**src/rtl/muldiv_sequencer.sv**
```systemverilog
// Sequences the multi-cycle MULT/DIV units behind HI/LO: accepts one request,
// pulses the unit start, waits for done, then writes HI/LO or raises an exception.
module muldiv_sequencer #(
  parameter int WIDTH          = 32,
  parameter int TIMEOUT_CYCLES = 64,
  parameter int CNT_W          = 7
) (
  input  logic             clk,
  input  logic             reset,
  input  logic             mult_req,
  input  logic             div_req,
  input  logic [WIDTH-1:0] op_a,
  input  logic [WIDTH-1:0] op_b,
  input  logic             hilo_read,
  input  logic             mult_done,
  input  logic             div_done,
  output logic             req_ack,
  output logic             mult_start,
  output logic             div_start,
  output logic [WIDTH-1:0] src_a,
  output logic [WIDTH-1:0] src_b,
  output logic             hilo_src,
  output logic             hi_write,
  output logic             lo_write,
  output logic             busy,
  output logic             stall,
  output logic             div_zero_excp,
  output logic             timeout_excp
);

  typedef enum logic [2:0] {IDLE, MULT_RUN, DIV_RUN, WRITE, EXCP} state_t;

  localparam logic [CNT_W-1:0] TIMEOUT = CNT_W'(TIMEOUT_CYCLES);

  state_t           state;
  logic [CNT_W-1:0] count;
  logic             first_cycle;
  logic             unit_done;

  // The start pulse marks the first RUN cycle, where a done is ignored.
  assign first_cycle = mult_start | div_start;
  assign unit_done   = (state == MULT_RUN && mult_done) || (state == DIV_RUN && div_done);
  assign busy        = (state != IDLE);
  assign stall       = busy & (hilo_read | mult_req | div_req);

  always_ff @(posedge clk or negedge reset) begin
    if (!reset) begin
      state         <= IDLE;
      count         <= '0;
      src_a         <= '0;
      src_b         <= '0;
      hilo_src      <= 1'b0;
      req_ack       <= 1'b0;
      mult_start    <= 1'b0;
      div_start     <= 1'b0;
      hi_write      <= 1'b0;
      lo_write      <= 1'b0;
      div_zero_excp <= 1'b0;
      timeout_excp  <= 1'b0;
    end else begin
      req_ack       <= 1'b0;
      mult_start    <= 1'b0;
      div_start     <= 1'b0;
      hi_write      <= 1'b0;
      lo_write      <= 1'b0;
      div_zero_excp <= 1'b0;
      timeout_excp  <= 1'b0;
      case (state)
        IDLE: begin
          count <= '0;
          if (mult_req) begin
            src_a      <= op_a;
            src_b      <= op_b;
            hilo_src   <= 1'b0;
            mult_start <= 1'b1;
            req_ack    <= 1'b1;
            count      <= CNT_W'(1);
            state      <= MULT_RUN;
          end else if (div_req) begin
            req_ack <= 1'b1;
            if (op_b != '0) begin
              src_a     <= op_a;
              src_b     <= op_b;
              hilo_src  <= 1'b1;
              div_start <= 1'b1;
              count     <= CNT_W'(1);
              state     <= DIV_RUN;
            end else begin
              div_zero_excp <= 1'b1;
              state         <= EXCP;
            end
          end
        end
        MULT_RUN, DIV_RUN: begin
          // count equals the number of RUN cycles spent so far, saturating at all-ones.
          if (!first_cycle && unit_done) begin
            hi_write <= 1'b1;
            lo_write <= 1'b1;
            state    <= WRITE;
          end else if (!first_cycle && count >= TIMEOUT) begin
            timeout_excp <= 1'b1;
            count        <= '0;
            state        <= IDLE;
          end else if (count != '1) begin
            count <= count + 1'b1;
          end
        end
        WRITE: begin
          count <= '0;
          state <= IDLE;
        end
        EXCP: begin
          count <= '0;
          state <= IDLE;
        end
        default: begin
          count <= '0;
          state <= IDLE;
        end
      endcase
    end
  end

endmodule
```
**config.mk**
```make
export PLATFORM = ihp-sg13g2
export DESIGN_NAME = muldiv_sequencer
export DESIGN_NICKNAME = d
export VERILOG_FILES = /design/src/rtl/muldiv_sequencer.sv
export SDC_FILE = /design/constraint.sdc
export NUM_CORES = 1
export LEC_CHECK = 0
export BUFFER_PORTS_ARGS = -buffer_cell sg13g2_buf_2
export CAP_MARGIN = 0
export CORE_ASPECT_RATIO = 1.75
export CORE_MARGIN = 20
export CORE_UTILIZATION = 40
export CTS_CLUSTER_DIAMETER = 30
export DETAILED_ROUTE_END_ITERATION = 16
export PLACE_DENSITY = 0.8
export SYNTH_ARGS = -nofsm -noshare
export SYNTH_HDL_FRONTEND = slang
export SYNTH_SLANG_ARGS = --single-unit
export TNS_END_PERCENT = 10
```
**constraint.sdc**
```tcl
create_clock -name clk -period 2.9 [get_ports clk]
set_clock_uncertainty 0.2 [all_clocks]
set_input_delay 0.435 -clock clk [delete_from_list [all_inputs] [get_ports clk]]
set_output_delay 0.435 -clock clk [all_outputs]
set_load 0.02 [all_outputs]
```
After elaboration in Yosys (flattened, before gate mapping)
Index checks and enable logic that the tools add are counted.
{ "word_totals": {"ff_bits": 81, "latch_bits": 0, "ramBits": 0, "romBits": 0, "mem_count": 0} }
{ "op_classes": {"add_sub_neg": 1, "mul": 0, "div": 0, "magnitude_cmp": 1, "n_eq_ne": 7, "shifts": 0, "mux": 40, "n_bitwise": 4, "n_reduce_logical": 15} }
{ "op_table": {"columns": ["operator", "n"], "rows": [
  ["$mux 32", 6],
  ["$reduce_bool 32->1", 1],
  ["$mux 1", 24],
  ["$mux 7", 3],
  ["$mux 3", 5],
  ["$pmux 7 s2", 1],
  ["$ne 3x3->1 const B", 3],
  ["$add 7x1->7 const B", 1],
  ["$ge 7x7->1 const B", 1],
  ["$ne 7x7->1 const B", 1],
  ["$pmux 3 s2", 1],
  ["$logic_and 1x1->1", 4],
  ["$reduce_and 2->1", 2],
  ["$reduce_bool 2->1", 2],
  ["$eq 3x1->1 const B", 1],
  ["$eq 3x2->1 const B", 1],
  ["$logic_not 3->1", 1],
  ["$or 1x1->1", 3],
  ["$reduce_and 3->1", 1],
  ["$reduce_bool 3->1", 1],
  ["$ne 2x2->1 const B", 1],
  ["$reduce_or 2->1", 1],
  ["$and 1x1->1", 1],
  ["$logic_not 1->1", 1],
  ["$logic_or 1x1->1", 1]
]} }

Logic depth before layout (Yosys ltp)
Gate-level depths: netlist (run 1).
{ "depth": {"word_depth": 6, "ltp_mapped": 8} }

Worst setup path after synthesis (run 1)
Ideal clock, no wire load.
{ "synth_timing": {"path_kind": "input to register", "from": "input port op_b[8]", "to": "register src_a[0]", "arrival_time_ns": 1.470, "required_ns": 2.578, "path_slack_ns": 1.108, "cell_stages": 8, "path_buffers": 3, "cell_sequence": "nor4_1 -> nand2_1 -> or4_1 -> buf_2 -> o21ai_1 -> buf_4 -> buf_8 -> mux2_1"} }
{ "synth_via": {"elab_chain_cells": 3} }
{ "synth_lines": {"columns": ["element", "line", "source"], "rows": [
  ["from (decl)", "13", "input logic [WIDTH-1:0] op_b,"],
  ["$reduce_bool 32->1", "81", "if (op_b != '0) begin"],
  ["$reduce_bool 2->1 (no source line)", null, null],
  ["$reduce_and 3->1 (no source line)", null, null],
  ["to (signal assigned)", "72", "src_a <= op_a;"],
  ["to (signal assigned)", "82", "src_a <= op_a;"],
  ["to (decl)", "20", "output logic [WIDTH-1:0] src_a,"]
]} }
No other way between the ends.
A chain may end at the register's enable or synchronous reset.

Worst setup path in the final report (run 1)
{ "layout_timing": {"from": "input port op_b[11]", "to": "register src_a[18]"} }
The elaborated chain is that of the path after synthesis.

==> flow_metrics.tcl, run 1 <==
set metrics [dict create \
    antenna_left 0 \
    ys_ff_latch 81 \
    critPathCaptureType "flip-flop" \
    cts_tree "done" \
    grt_start_max_net_pins 17 \
    whs_ns 0.115 \
    cts_resized 0 \
    synth_xor_area_frac 0 \
    num_vias 2515 \
    clockBufferDepth 2 \
    fin_tns_setup_ns 0 \
    drv_fanout 1 \
    cts-root-buf "buf_8" \
    fp.dieArea_mm2 0.0273 \
    grt_pass1_wl_um 20100 \
    yosys.area_share.simple 0.0902 \
    overflow 0 \
    start_util 0.414 \
    final_cell_mix "147 x buf_2, 81 x dfrbpq_1, 64 x mux2_1" \
    cts.sinks 81 \
    hpwl_um 11400 \
    critPathSlowestCell "or4_1" \
    hold_violations 0 \
    synth_comb_area_leader "multiplexers" \
    area_growth_pct 35.7 \
    worstPathRequired_ns 2.87 \
    crit_buf_inv 3 \
    min_period_ns 1.98 \
    p_leak_uw 0.475 \
    cts_buffers 17 \
    die_h_um 204 \
    final_nets 498 \
    yosys_warnings 1 \
    route.detailed.drc 0 \
    layout-drive-gt1-share 0.380 \
    viasPerCell 5.72 \
    outcome "finished with violations" \
    synthMuxAreaShare 0.189 \
    worst_pin_slew_ns 0.328 \
    drv_slew 0 \
    hp-start "src_b[30]$_DFFE_PN0P_" \
    avgSynthCellArea_um2 24.6 \
    synth-main-ff-cell "dfrbpq_1" \
    cp_max_fo 8 \
    yosysSeqAreaShare 0.644 \
    drt_first_pass_iters 4 \
    ioPinCount 145 \
    worstPathCellList "buf_2 -> nor4_1 -> nand2_1 -> or4_1 -> o21ai_1 -> buf_8 -> buf_1 -> mux2_1" \
    n_antenna_cell 0 \
    worstSkewPairLatency_ns 0.29 \
    achievable-frequency_mhz 505 \
    cp-start-kind "input pin" \
    min_period_over_period 0.683 \
    synth_compound_area_frac 0.0439 \
    groute.usage.overall 0.0704 \
    synthCells 250 \
    crit_arrival_ns 1.95 \
    synth_fp_nets 321 \
    reg2reg_from "state[1]$_DFFE_PN0P_" \
    wl_per_cell_um 31.2 \
    coreArea_mm2 0.0149 \
    rows 42 \
    slew_headroom 0.869 \
    nWellTaps 0 \
    routabilityCongestion 0.571 \
    slowest_delay_ns 0.30 \
    crit_type "input pin to flip-flop" \
    grt_pass1_vias 2661 \
    fill_cells 775 \
    drt_wl_total_um 13700 \
    synth_cell_types 25 \
    ctsHoldBuffers 0 \
    cts_max_level 4 \
    rsz0062_at_grt "no" \
    drt_iter0_drc 129 \
    syn-cell-area_mm2 0.00616 \
    finalSetupViolCount 0 \
    die-width_um 134 \
    violations "max-fanout violations" \
    crit_start "op_b[11]" \
    crit_family "simple AND/OR/NAND/NOR gates" \
    hp-class "flip-flop to flip-flop" \
    antenna_found_initial 0 \
    post_cts.repair.setup_buffers 0 \
    clkTransAtPathRegs_ns 0.03 \
    portBuffers 144 \
    ir_worst_vdd_mv 4.36 \
    powerDensity_mw_per_mm2 607 \
    final_common_cell "buf_2" \
    maxCapViolations 0 \
]
==> Yosys cell counts, types with 3 or more instances <==
cell type  count  area, um2
dfrbpq_1      81       3970
mux2_1        64       1160
nor2_1        15        109
nand2_1       12       87.1
nor4_1        11        120
a21oi_1       10       90.7
inv_1          7       38.1
o21ai_1        7       63.5
a21o_1         6       76.2
buf_8          5        118
nand3_1        5       45.4
nor3_1         5       45.4
nand2b_1       4       36.3
nand3b_1       3       38.1
==> worst reg2reg max path, stage by stage, from the launching register on <==
cell      delay, ns
dfrbpq_1       0.23
nor3_1         0.28
inv_1          0.12
nor2_1         0.14
o21ai_1        0.18
buf_8          0.13
buf_1          0.17
mux2_1         0.17
==> where the power goes <==
part           total [uW]  switching, uW  internal, uW
clock                1200            358           840
sequential           2400            182          2220
combinational        1480            742           736
==> worst paths after layout <==
kind	to	slack (ns)	cells past startpoint
max reg2reg	src_a[18]$_DFFE_PN0P_	1.15	7
min in group asynchronous	src_a[12]$_DFFE_PN0P_	0.18	1
max in group asynchronous	src_a[18]$_DFFE_PN0P_	1.61	4
min reg2reg	src_b[30]$_DFFE_PN0P_	0.12	1
max	src_a[18]$_DFFE_PN0P_	0.92	8
min	src_b[30]$_DFFE_PN0P_	0.12	1
==> layout make-up <==
cell class	count	area (um2)	share of cell area
Inverter	7	38.1	0.00456
Clock inverter	15	81.6	0.00977
Multi-Input combinational cell	152	1990	0.238
Timing Repair Buffer	168	1530	0.184
Clock buffer	17	749	0.0896
Sequential cell	81	3970	0.475
==> flip-flops by register name, indices dropped and copies added, names as in the netlist <==
name           flops
req_ack            1
div_start          1
hilo_src           1
timeout_excp       1
count              7
src_a             32
mult_start         1
div_zero_excp      1
lo_write           1
src_b             32
state              3
==> cell families after synthesis <==
group,after synthesis
DFF,81
muxes,64
and+or+nand+nor,62
AOI/OAI and AO/OA,26
buffers and inverters,17
==> per-stage QoR <==
step	std cells	area (um2)	total power, uW	util	worst slack (ns)
after floorplan	250	6160	3320	-	1.11
final	440	8360	5070	0.563	0.921
after detailed placement	408	7530	3910	0.507	0.547
after global placement	408	7530	3870	0.507	0.601
after CTS	440	8360	5130	0.563	0.883
after global routing	440	8360	5280	0.563	0.799
==> metal layers <==
metal	global-route usage	wire, um	up-vias
Metal1	-	-	1321
Metal2	0.197	8070	1163
Metal3	0.0966	5440	31
Metal4	0	216	0
Metal5	0	0	-
No activity file was read; power rests on OpenSTA's default activity.
==> inputs of run 2 (changes only) <==
==> constraint.sdc (replaced) <==
create_clock -name clk -period 2.05 [get_ports clk]
set_clock_uncertainty 0.2 [all_clocks]
set_input_delay 0.3075 -clock clk [delete_from_list [all_inputs] [get_ports clk]]
set_output_delay 0.3075 -clock clk [all_outputs]
set_load 0.02 [all_outputs]
==> run 2 against run 1 <==
The flow still finishes with violations (max-fanout violations). Setup slack got worse by 0.84 ns. Total power rose by 43%. Flip-flop and latch count did not move. Design area rose by 8.1%. Sequential power rose by 42%. Worst hold slack got worse by 0.10 ns. Final cell count rose by 10%. Core utilization rose by 4.6 points. Clock-buffer cell count did not move. Combinational power rose by 46%. Critical path depth rose by 1.
==> flow_metrics.tcl, run 2 (synthesis results as in run 1) <==
set metrics [dict create \
    min_period_over_period 0.959 \
    dp_slack_ns 0.0369 \
    n_antenna_cell 0 \
    maxCapViolations 0 \
    outcome "finished with violations" \
    portBuffers 144 \
    drt_iter0_drc 122 \
    drv_fanout 1 \
    route.detailed.drc 0 \
    cts-root-buf "buf_8" \
    drv_slew 0 \
    cts.sinks 81 \
    min_period_ns 1.97 \
    cp_max_fo 8 \
    ioPinCount 145 \
    layout-drive-gt1-share 0.357 \
    viasPerCell 5.55 \
    drt_first_pass_iters 5 \
    final_common_cell "buf_2" \
    num_vias 2690 \
    clkTransAtPathRegs_ns 0.03 \
    post-route-cell-area_mm2 0.00904 \
    die_h_um 204 \
    clockBufferDepth 2 \
    violations "max-fanout violations" \
    top_regs "src_a (32), src_b (32), count (7)" \
    wl_per_cell_um 30.4 \
    hpwl_um 11400 \
    cts_max_level 4 \
    crit_arrival_ns 1.94 \
    overflow 0 \
    finalSetupViolCount 0 \
    setup_ws_ns 0.0846 \
    antenna_found_initial 0 \
    grt_pass1_wl_um 21200 \
    worstSkewPairLatency_ns 0.29 \
    hold_violations 0 \
    groute.usage.overall 0.0745 \
    grt_pass1_vias 2780 \
    start_util 0.414 \
    cts_buffers 17 \
    coreArea_mm2 0.0149 \
    fill_cells 705 \
    critPathCaptureType "flip-flop" \
    ir_worst_vdd_mv 6.05 \
    rows 42 \
    grt_start_max_net_pins 17 \
    final_nets 543 \
    area_growth_pct 46.7 \
    cts_tree "done" \
    drt_wl_total_um 14700 \
    routabilityCongestion 0.573 \
    crit_type "input pin to flip-flop" \
    p_leak_uw 0.451 \
    nWellTaps 0 \
    final_util 0.608 \
    slew_headroom 0.880 \
    final_cell_mix "148 x buf_2, 81 x dfrbpq_1, 64 x mux2_1" \
    hp-class "input pin to flip-flop" \
    powerDensity_mw_per_mm2 805 \
    achievable-frequency_mhz 509 \
    fp.dieArea_mm2 0.0273 \
    cp-start-kind "input pin" \
    die-width_um 134 \
    place_area_mm2 0.00755 \
    worstPathRequired_ns 2.02 \
    worst_pin_slew_ns 0.301 \
    antenna_left 0 \
]
## run 2: changes by cell type in the layout (fill, tap and decap cells not counted), sizes merged
cell / change
buf: +9
dlygate4sd3: +36
## run 2: routing by layer
metal,up-vias,GRT usage,wire length (um)
Metal5,-,0,12
Metal4,2,0.000684,349
Metal3,55,0.0940,5470
Metal2,1215,0.218,8890
Metal1,1418,-,-
## run 2: timing repair
| action | in CTS | in global routing |
|---|---|---|
| setup buffers | 0 | 5 |
| hold buffers | 32 | 4 |
| setup endpoints to repair | 0 | 44 |
| hold endpoints to repair | 34 | 4 |
| resized for setup | 0 | 5 |
## run 2: final cells by class
type	count	area, um2	share of cell area
clock buffers	17	749	0.0829
clock inverters	15	81.6	0.00904
inverters	7	38.1	0.00422
multi-input cells	152	2000	0.221
flip-flops and latches	81	3970	0.439
repair buffers	213	2200	0.244
## run 2: worst max-delay path, cell delays in order
cell and delay (ns):
dlygate4sd3_1 0.36, buf_2 0.09, nor4_2 0.15, nand2_1 0.10
or4_1 0.23, o21ai_1 0.18, buf_2 0.16, buf_2 0.16
mux2_1 0.20
## run 2: power by group
group	internal (uW)	switching, uW
sequential	3130	272
combinational	1090	1070
clock	1190	516
total	5420	1860
## run 2: worst paths after layout
path,start,end,slack [ns],cells after the start
max in group asynchronous,reset,src_a[28]$_DFFE_PN0P_,0.98,4
worst min register to register,hilo_src$_DFFE_PN0P_,hilo_src$_DFFE_PN0P_,0.11,2
worst max register to register,state[1]$_DFFE_PN0P_,src_a[30]$_DFFE_PN0P_,0.58,7
min in group asynchronous,reset,src_b[12]$_DFFE_PN0P_,0.03,1
worst min-delay path,op_a[19],src_a[19]$_DFFE_PN0P_,0.01,2
worst max-delay path,op_b[1],src_a[30]$_DFFE_PN0P_,0.08,9
## run 2: through the flow
stage                     std cells  hold WS [ns]  setup TNS, ns  total power, uW
after floorplan                 250        0.0870              0             4690
after global placement          412        0.0788              0             5450
after detailed placement        412         0.109              0             5510
after CTS                       476      0.000524              0             7270
after global routing            485       0.00132        -0.0165             7570
final                           485        0.0122              0             7270
